### src/rtl/scandoubler_vidmem_arb.sv
// ---------------------------------------------------------------------------
// scandoubler_vidmem_arb
//
// Purpose: arbitrates one external video memory between a write client
// (incoming video, vidin_*) and a read client (scandoubled output, vidout_*).
// Every memory access is a fixed burst of 8 sequential words.
//
// Word address = BASE_ADDR + {frame[1:0], y, x}, truncated to ADDR_WIDTH.
//
// Handshakes: a client holds *_req high while it has work. vidin_ack pulses
// in the same cycle the memory takes a word (mem_wack); the next word must
// already be on vidin_d in the following cycle. vidout_ack marks a valid
// vidout_d and trails mem_rvalid by exactly one cycle. mem_req stays high
// for the whole burst; mem_we tells write from read bursts.
//
// Ports:
//   clk_sys, reset        sole clock, synchronous active-high reset
//   vidin_req/frame/x/y/d write client request, coordinates and data
//   vidin_ack             write word consumed
//   vidout_req/frame/x/y  read client row request and coordinates
//   vidout_d/vidout_ack   read data and its valid strobe
//   mem_req/we/addr/wdata memory command and write data
//   mem_wack              memory took a write word
//   mem_rdata/mem_rvalid  memory read data and valid
//   busy                  arbiter not idle
//   dbg_state_o           current FSM state (debug)
//
// Build option: define VIDMEM_ARB_STARVE_EN to let a waiting write win
// after STARVE_LIMIT consecutive read bursts; otherwise reads always win.
// ---------------------------------------------------------------------------
module scandoubler_vidmem_arb #(
    parameter int                    HCNT_WIDTH   = 10,
    parameter int                    ADDR_WIDTH   = 24,
    parameter logic [ADDR_WIDTH-1:0] BASE_ADDR    = '0,
    parameter int                    STARVE_LIMIT = 4
) (
    input  logic                  clk_sys,
    input  logic                  reset,
    input  logic                  vidin_req,
    input  logic [1:0]            vidin_frame,
    input  logic [HCNT_WIDTH-1:0] vidin_x,
    input  logic [HCNT_WIDTH-1:0] vidin_y,
    input  logic [15:0]           vidin_d,
    output logic                  vidin_ack,
    input  logic                  vidout_req,
    input  logic [1:0]            vidout_frame,
    input  logic [HCNT_WIDTH-1:0] vidout_x,
    input  logic [HCNT_WIDTH-1:0] vidout_y,
    output logic [15:0]           vidout_d,
    output logic                  vidout_ack,
    output logic                  mem_req,
    output logic                  mem_we,
    output logic [ADDR_WIDTH-1:0] mem_addr,
    output logic [15:0]           mem_wdata,
    input  logic                  mem_wack,
    input  logic [15:0]           mem_rdata,
    input  logic                  mem_rvalid,
    output logic                  busy,
    output logic [1:0]            dbg_state_o
);

    typedef enum logic [1:0] {
        ST_IDLE = 2'd0,
        ST_WR   = 2'd1,
        ST_RD   = 2'd2
    } state_e;

    localparam int FIELD_W = 2 + 2 * HCNT_WIDTH;
    localparam int SUM_W   = (FIELD_W > ADDR_WIDTH) ? FIELD_W : ADDR_WIDTH;

    function automatic logic [ADDR_WIDTH-1:0] make_addr(
        input logic [1:0]            f,
        input logic [HCNT_WIDTH-1:0] y,
        input logic [HCNT_WIDTH-1:0] x
    );
        logic [SUM_W-1:0] sum;
        sum = SUM_W'({f, y, x}) + SUM_W'(BASE_ADDR);
        return sum[ADDR_WIDTH-1:0];
    endfunction

    state_e                  state_q, state_d;
    logic [2:0]              cnt_q, cnt_d;
    logic [HCNT_WIDTH-1:0]   row_x_q, row_x_d;
    logic                    mem_req_q, mem_req_d;
    logic                    mem_we_q, mem_we_d;
    logic [ADDR_WIDTH-1:0]   mem_addr_q, mem_addr_d;
    logic                    armed_q;        // low for the first edge after reset
    logic                    vout_req_q;     // previous vidout_req, for edge detect
    logic [15:0]             vidout_d_q;
    logic                    vidout_ack_q;

    logic                    rd_edge;
    logic [HCNT_WIDTH-1:0]   rd_x;
    logic                    grant_wr;

    // A new row starts at vidout_x; later bursts continue from row_x_q.
    assign rd_edge = vidout_req && !vout_req_q;
    assign rd_x    = rd_edge ? vidout_x : row_x_q;

`ifdef VIDMEM_ARB_STARVE_EN
    localparam int STARVE_W = $clog2(STARVE_LIMIT + 1);
    logic [STARVE_W-1:0] starve_q, starve_d;

    assign grant_wr = vidin_req && (!vidout_req || (starve_q == STARVE_W'(STARVE_LIMIT)));
`else
    // STARVE_LIMIT has no effect when starvation relief is compiled out.
    logic unused_starve_limit;
    assign unused_starve_limit = ^STARVE_LIMIT;

    assign grant_wr = vidin_req && !vidout_req;
`endif

    always_comb begin
        state_d    = state_q;
        cnt_d      = cnt_q;
        row_x_d    = rd_x;
        mem_req_d  = mem_req_q;
        mem_we_d   = mem_we_q;
        mem_addr_d = mem_addr_q;
`ifdef VIDMEM_ARB_STARVE_EN
        starve_d   = vidin_req ? starve_q : '0;
`endif
        unique case (state_q)
            ST_IDLE: begin
                cnt_d = 3'd0;
                if (armed_q) begin
                    if (grant_wr) begin
                        state_d    = ST_WR;
                        mem_req_d  = 1'b1;
                        mem_we_d   = 1'b1;
                        mem_addr_d = make_addr(vidin_frame, vidin_y, vidin_x);
`ifdef VIDMEM_ARB_STARVE_EN
                        starve_d   = '0;
`endif
                    end else if (vidout_req) begin
                        state_d    = ST_RD;
                        mem_req_d  = 1'b1;
                        mem_we_d   = 1'b0;
                        mem_addr_d = make_addr(vidout_frame, vidout_y, rd_x);
                        // Advancing at burst start keeps the next burst's x
                        // correct even if a new row edge lands mid-burst.
                        row_x_d    = rd_x + HCNT_WIDTH'(8);
                    end
                end
            end
            ST_WR: begin
                if (mem_wack) begin
                    cnt_d      = cnt_q + 3'd1;
                    mem_addr_d = mem_addr_q + ADDR_WIDTH'(1);
                    if (cnt_q == 3'd7) begin
                        state_d   = ST_IDLE;
                        mem_req_d = 1'b0;
                        mem_we_d  = 1'b0;
                    end
                end
            end
            ST_RD: begin
                if (mem_rvalid) begin
                    cnt_d = cnt_q + 3'd1;
                    if (cnt_q == 3'd7) begin
                        state_d   = ST_IDLE;
                        mem_req_d = 1'b0;
`ifdef VIDMEM_ARB_STARVE_EN
                        if (vidin_req && (starve_q != STARVE_W'(STARVE_LIMIT))) begin
                            starve_d = starve_q + STARVE_W'(1);
                        end
`endif
                    end
                end
            end
            default: begin
                state_d   = ST_IDLE;
                mem_req_d = 1'b0;
                mem_we_d  = 1'b0;
            end
        endcase
    end

    always_ff @(posedge clk_sys) begin
        if (reset) begin
            state_q      <= ST_IDLE;
            cnt_q        <= 3'd0;
            row_x_q      <= '0;
            mem_req_q    <= 1'b0;
            mem_we_q     <= 1'b0;
            mem_addr_q   <= '0;
            armed_q      <= 1'b0;
            vout_req_q   <= 1'b0;
            vidout_d_q   <= 16'd0;
            vidout_ack_q <= 1'b0;
`ifdef VIDMEM_ARB_STARVE_EN
            starve_q     <= '0;
`endif
        end else begin
            state_q      <= state_d;
            cnt_q        <= cnt_d;
            row_x_q      <= row_x_d;
            mem_req_q    <= mem_req_d;
            mem_we_q     <= mem_we_d;
            mem_addr_q   <= mem_addr_d;
            armed_q      <= 1'b1;
            vout_req_q   <= vidout_req;
            vidout_d_q   <= mem_rdata;
            vidout_ack_q <= (state_q == ST_RD) && mem_rvalid;
`ifdef VIDMEM_ARB_STARVE_EN
            starve_q     <= starve_d;
`endif
        end
    end

    assign vidin_ack   = (state_q == ST_WR) && mem_wack && !reset;
    assign mem_wdata   = vidin_d;
    assign mem_req     = mem_req_q;
    assign mem_we      = mem_we_q;
    assign mem_addr    = mem_addr_q;
    assign vidout_d    = vidout_d_q;
    assign vidout_ack  = vidout_ack_q;
    assign busy        = (state_q != ST_IDLE);
    assign dbg_state_o = state_q;

endmodule

### config.mk
export PLATFORM = ihp-sg13g2
export DESIGN_NAME = scandoubler_vidmem_arb
export DESIGN_NICKNAME = d
export VERILOG_FILES = /design/src/rtl/scandoubler_vidmem_arb.sv
export SDC_FILE = /design/constraint.sdc
export NUM_CORES = 1
export LEC_CHECK = 0
export CAP_MARGIN = 20
export CORE_MARGIN = 20
export CORE_UTILIZATION = 30
export CTS_CLUSTER_SIZE = 4
export DETAILED_ROUTE_END_ITERATION = 10
export DONT_BUFFER_PORTS = 1
export GPL_TIMING_DRIVEN = 0
export PLACE_DENSITY = 0.55
export SYNTH_ARGS = -nofsm -noshare
export SYNTH_HDL_FRONTEND = slang
export SYNTH_SLANG_ARGS = --single-unit
### constraint.sdc
create_clock -name clk_sys -period 1.6 [get_ports clk_sys]
set_input_delay 0.32 -clock clk_sys [delete_from_list [all_inputs] [get_ports clk_sys]]
set_output_delay 0.32 -clock clk_sys [all_outputs]
set_load 0.01 [all_outputs]
== After elaboration in Yosys (flattened, before gate mapping) ==
Cells that the tools add are included.
Word-level totals
  register bits: 60
  latch bits: 0
  memory bits (writable): 0
  memory bits (read-only): 0
  input bits: 82
  output and inout bits: 63
  memories: 0
Cells by class
  add/subtract/negate cells: 3
  $mul: 0
  divide/modulo/power cells: 0
  magnitude comparators: 0
  equality and inequality tests: 8
  shift operators: 0
  mux-type cells: 34
  bitwise operators: 1
  reduce and logical (&&, ||, !) cells: 16
Operator list (count)
  24-bit 2-to-1 mux: 4
  10-bit 2-to-1 mux: 5
  24-bit case mux with 2 select lines: 1
  24-bit by 1-bit adder with 24-bit output, second input constant: 1
  1-bit 2-to-1 mux: 12
  2-bit 2-to-1 mux: 6
  10-bit by 4-bit adder with 10-bit output, second input constant: 1
  3-bit case mux with 3 select lines: 1
  2-bit != test, second input constant: 4
  4-bit AND reduction: 2
  3-bit 2-to-1 mux: 2
  1-bit case mux with 3 select lines: 2
  2-bit case mux with 3 select lines: 1
  1-bit logical AND: 5
  5-bit AND reduction: 1
  2-bit nonzero test: 2
  3-bit by 1-bit adder with 3-bit output, second input constant: 1
  3-bit == test, second input constant: 1
  1-bit logical NOT: 3
  3-bit != test, second input constant: 1
  3-bit AND reduction: 1
  3-bit nonzero test: 1
  2-bit by 1-bit == test with 1-bit output, second input constant: 1
  2-bit == test, second input constant: 1
  other kinds (2): 2

== Depth between registers and ports, before layout ==
  depth after elaboration: 8
  gate-level depth with buffers: 9

== Worst setup path after synthesis ==
OpenSTA, ideal clock, no wires.
  path kind: in2reg
  start: in vidin_req
  end: reg mem_addr_q[14] (netlist: mem_addr[14])
  setup time: 127 ps
  arrival time: 1239 ps
  path slack: 234 ps
  cell stages on the path: 6
  cell sequence: buf_1 nor2b_1 buf_1 mux2_1 a221oi_1 a21oi_1
On the way
  word-level cells in the longest chain between the ends: 4
  elaborated cells between the ends (all ways): 6
  classes of those cells: eq/ne: 1; mux: 3; reduce/logical: 2
RTL lines
  from (decl): RTL line 39  | input logic vidin_req,
  1-bit logical AND (*): RTL line 110  | assign grant_wr = vidin_req && !vidout_req;
  24-bit 2-to-1 mux: RTL line 127  | if (grant_wr) begin
  24-bit 2-to-1 mux: RTL line 126  | if (armed_q) begin
  24-bit case mux with 2 select lines: RTL line 123  | unique case (state_q)
  to (signal assigned): RTL line 200  | mem_addr_q <= mem_addr_d;
  to (decl): RTL line 86  | logic [ADDR_WIDTH-1:0] mem_addr_q, mem_addr_d;
Every way passes the cells marked *; elsewhere a longest branch is shown, timed or not. The select of a mux whose other input is x is not followed.
A chain may end at the register's enable or synchronous reset.

== Worst setup path after layout ==
Ends and elaborated chain as after synthesis.

==> flow_results.org <==
** Cells and area
- The number of antenna diodes in the final layout is 0.
- Flip-flop and latch area :: 0.00295 mm^2
- Leaving out fill and tap cells, the most frequent cell in the layout is tiehi.
- Most used cells in the layout excluding fill and tap cells :: tiehi (60), buf_1 (56), dfrbpq_1 (55)
- Final core utilization :: 38.3%
- Final cell count without fillers :: 517
- The filler cells instantiated in the layout total 1,290.
- The net count of the finished layout is 597.
- Compared with the post-synthesis result, the final layout area differs by 22.6%.
- Area of all placed cells without fillers :: 0.00780 mm^2
- Multi-input gate area in the final layout :: 0.00306 mm^2
- Proportion of layout cells with a drive suffix above 1 :: 8.90%

** Global routing
- For this run, the total global-route usage over all layers was measured as 6.89%.
- GRT Residual Overflow :: 0
- The first global-routing pass estimated 25,100 um of wire.
- The number of global-route vias before repair was 3,185.
- Entering global routing, the biggest net connects 17 pins.
- The number of antenna violations at the first check in global routing is 0.

** Status
- The checks that failed: max-fanout violations.
- Run status :: finished, violations left

** Logic synthesis
- For this run, the number of Yosys warnings is 1.
- A synthesized cell averages 15.5 um^2.
- Sequential-to-total area share from yosys stat :: 46.2%
- Ranked by total cell area, the synthesized netlist is headed by dfrbpq_1 (46%), mux2_1 (7.4%), o21ai_1 (6.7%).
- The synthesized design spends more area on one cell type than any other, namely dfrbpq_1.
- In this run the cell area of the synthesized design comes to 0.00636 mm^2.
- After synthesis, the netlist uses 34 different library cells.
- After synthesis the netlist holds a flip-flop and latch count of 60.
- Portion of synthesized cell area occupied by the leading cell type :: 46.2%
- Synthesis handed over a netlist of 411 instances.

** Drt
- In this run the remaining antenna-violating nets after routing total 0.
- After detailed routing, the wire length on Metal2 is 8320 um.
- Routed wire length :: 17,700 um
- Detailed router's first-iteration violation count :: 225
- Amount of wire on Metal4 after detailed routing :: 594 um
- The first detailed-routing pass ran for 4 iterations.
- In the routed design, unresolved DRC markers number 0.
- After detailed routing, no signal wire sits above Metal5.
- Dividing the detail-routed wire length by the instance count gives 34.2 um.
- Metal3 wire length :: 8760 um
- Using the TritonRoute via totals, the vias-per-cell ratio works out to 6.23.
- Total via count after detailed routing :: 3,219

** Setup path
- In this run the worst path has a maximum fanout of 8.
- STA puts the critical path data arrival time at 1.64 ns.
- Setup CP Type :: in2reg
- Worst r2r path cells :: 7
- Element type at the critical path start :: input pin
- Required time at the worst-slack endpoint :: 1.76 ns
- Sort of element at the end of the critical path :: register

** Floorplan
- Die Y-Extent :: 186 um
- Starting density of the core :: 31.3%
- Die Width :: 186 um
- Number of well taps :: 0
- Number of core rows :: 37
- Die Area :: 0.0345 mm^2
- The region available for standard cell placement spans 0.0203 mm^2.
- In this run the count of I/O pins placed on the die edge is 145.

** Power
- For this design the ratio of total power to cell area is 599 mW/mm^2.
- P_leak :: 824 nW
- Summing internal, switching and leakage power gives 4.67 mW.
- VDD sags by at most 8270 uV.

** Placement
- Port buffering added 0 buffers.
- Once placement finished, the instance area stood at 0.00694 mm^2.
- Cells after DPL :: 491
- HPWL after detailed placement :: 14,300 um
- The congestion estimate from routability-driven global placement came to 0.549.

** Clock network
- Buffer depth of the longest clock path :: 2
- CTS sink count :: 60
- In this run the clock root is driven by a buf_8.
- H-tree level count :: 4
- Clock latency on the worst-skew pair, taken at its later pin, is 0.30 ns.
- Counting the buffers created by CTS gives 17.
- After clock tree synthesis, the flow added hold-fix buffers numbering 0.
- TritonCTS built the clock tree.
- After clock tree synthesis, the clock-pin slew on the worst setup and hold paths is 0.03 ns.

** Timing
- Fraction of the cycle the final worst path needs :: 92.5%
- Fin crit period :: 1.48 ns
- Unrepaired setup endpoints after global routing :: yes
- At the pin with the least slew margin, the transition time is 0.360 ns.
- Max-fanout violation count :: 1
- Timing-limited maximum frequency :: 676 MHz
- Tightest slew margin relative to the limit :: 85.6%
- Adding up every negative setup slack in the final design gives 0 ns.
- Across the routed clock network, the largest skew measured is 0.0147 ns.
- Hold Vio Cnt, Final :: 0
- Setup violations remaining at the end of the flow were counted as 0.
- The total count of max-transition violations in the final report was 0.

** Flow run
- Across the run, the number of max-cap violations was 0.

** Hold path
- The worst hold path belongs to the class in2reg.
- Worst hold stages :: 1
## Yosys cell counts, drive strengths merged
cell type	n
a21o	3
nor2b	28
nand3b	3
and2	11
nand2b	7
buf	42
and4	5
or2	1
a21oi	34
o21ai	47
nand2	27
mux2	26
a221oi	3
nor2	38
xor2	5
xnor2	3
and3	6
nor3	11
nand3	17
nor4	5
a22oi	13
tiehi	1
nand4	6
dfrbpq	60
inv	9
## state kept, by name, summed over array words and instances (netlist names)
name	count
cnt_q	3
vidout_ack	1
mem_req	1
row_x_q	10
armed_q	1
mem_we	1
mem_addr	24
dbg_state_o	2
vidout_d	16
vout_req_q	1
## report_power, final
part | internal [mW] | switching (mW) | total (mW)
clock | 1.50 | 0.589 | 2.09
combinational | 0.150 | 0.204 | 0.354
sequential | 2.14 | 0.0806 | 2.22
## worst max-delay path, stage by stage
cell and delay (ns):
buf_1 0.07, buf_1 0.17, nor2b_1 0.25, buf_1 0.18, buf_2 0.19, mux2_1 0.22, a221oi_1 0.16, a21oi_1 0.08
## metrics by stage
stage          hold slack, ns  setup WS (ns)
5_1_grt                0.0577        -0.0197
2_1_floorplan           0.291          0.234
3_5_place_dp            0.328         -0.346
6_report                0.107          0.120
3_3_place_gp            0.330         -0.203
4_1_cts                0.0946         0.0248
## logic make-up after synthesis
group,share of synthesized area (%)
and+or+nand+nor,23.6
xor gates and xnor gates,1.83
other,0.114
DFF,46.2
muxes,7.41
buffers and inverters,5.85
AOI/OAI and AO/OA,15.0
## metal layers
| layer | up-vias | global-route usage [%] |
|---|---|---|
| Metal1 | 1619 | - |
| Metal2 | 1488 | 15.7 |
| Metal3 | 110 | 12.0 |
| Metal4 | 2 | 0.236 |
| Metal5 | - | 0 |
## area by class of cell
class / instances / area share [%]
multi-input cells: 299 / 39.2
flip-flops and latches: 60 / 37.8
clock buffers: 17 / 9.61
tie cells: 60 / 5.58
plain buffers: 41 / 4.05
repair buffers: 27 / 2.84
inverters: 9 / 0.651
clock inverters: 4 / 0.279
## repair_timing
action	4_1_cts	5_1_grt
resized for setup	6	11
hold endpoints to repair	0	0
gates cloned	0	0
setup buffers	2	4
setup endpoints to repair	20	19
pin swaps	1	3
## final timing paths
path	slack (ns)	to	from
worst max-delay path	0.12	mem_addr[14]$_SDFFE_PP0P_	vidin_req
worst min-delay path	0.11	vidout_d[15]$_SDFF_PP0_	mem_rdata[15]
worst max register to register	0.13	row_x_q[9]$_SDFF_PP0_	dbg_state_o[0]$_SDFFE_PP0P_
worst min register to register	0.33	mem_we$_SDFFE_PP0P_	mem_we$_SDFFE_PP0P_
Power figures use the tool's default switching activity.
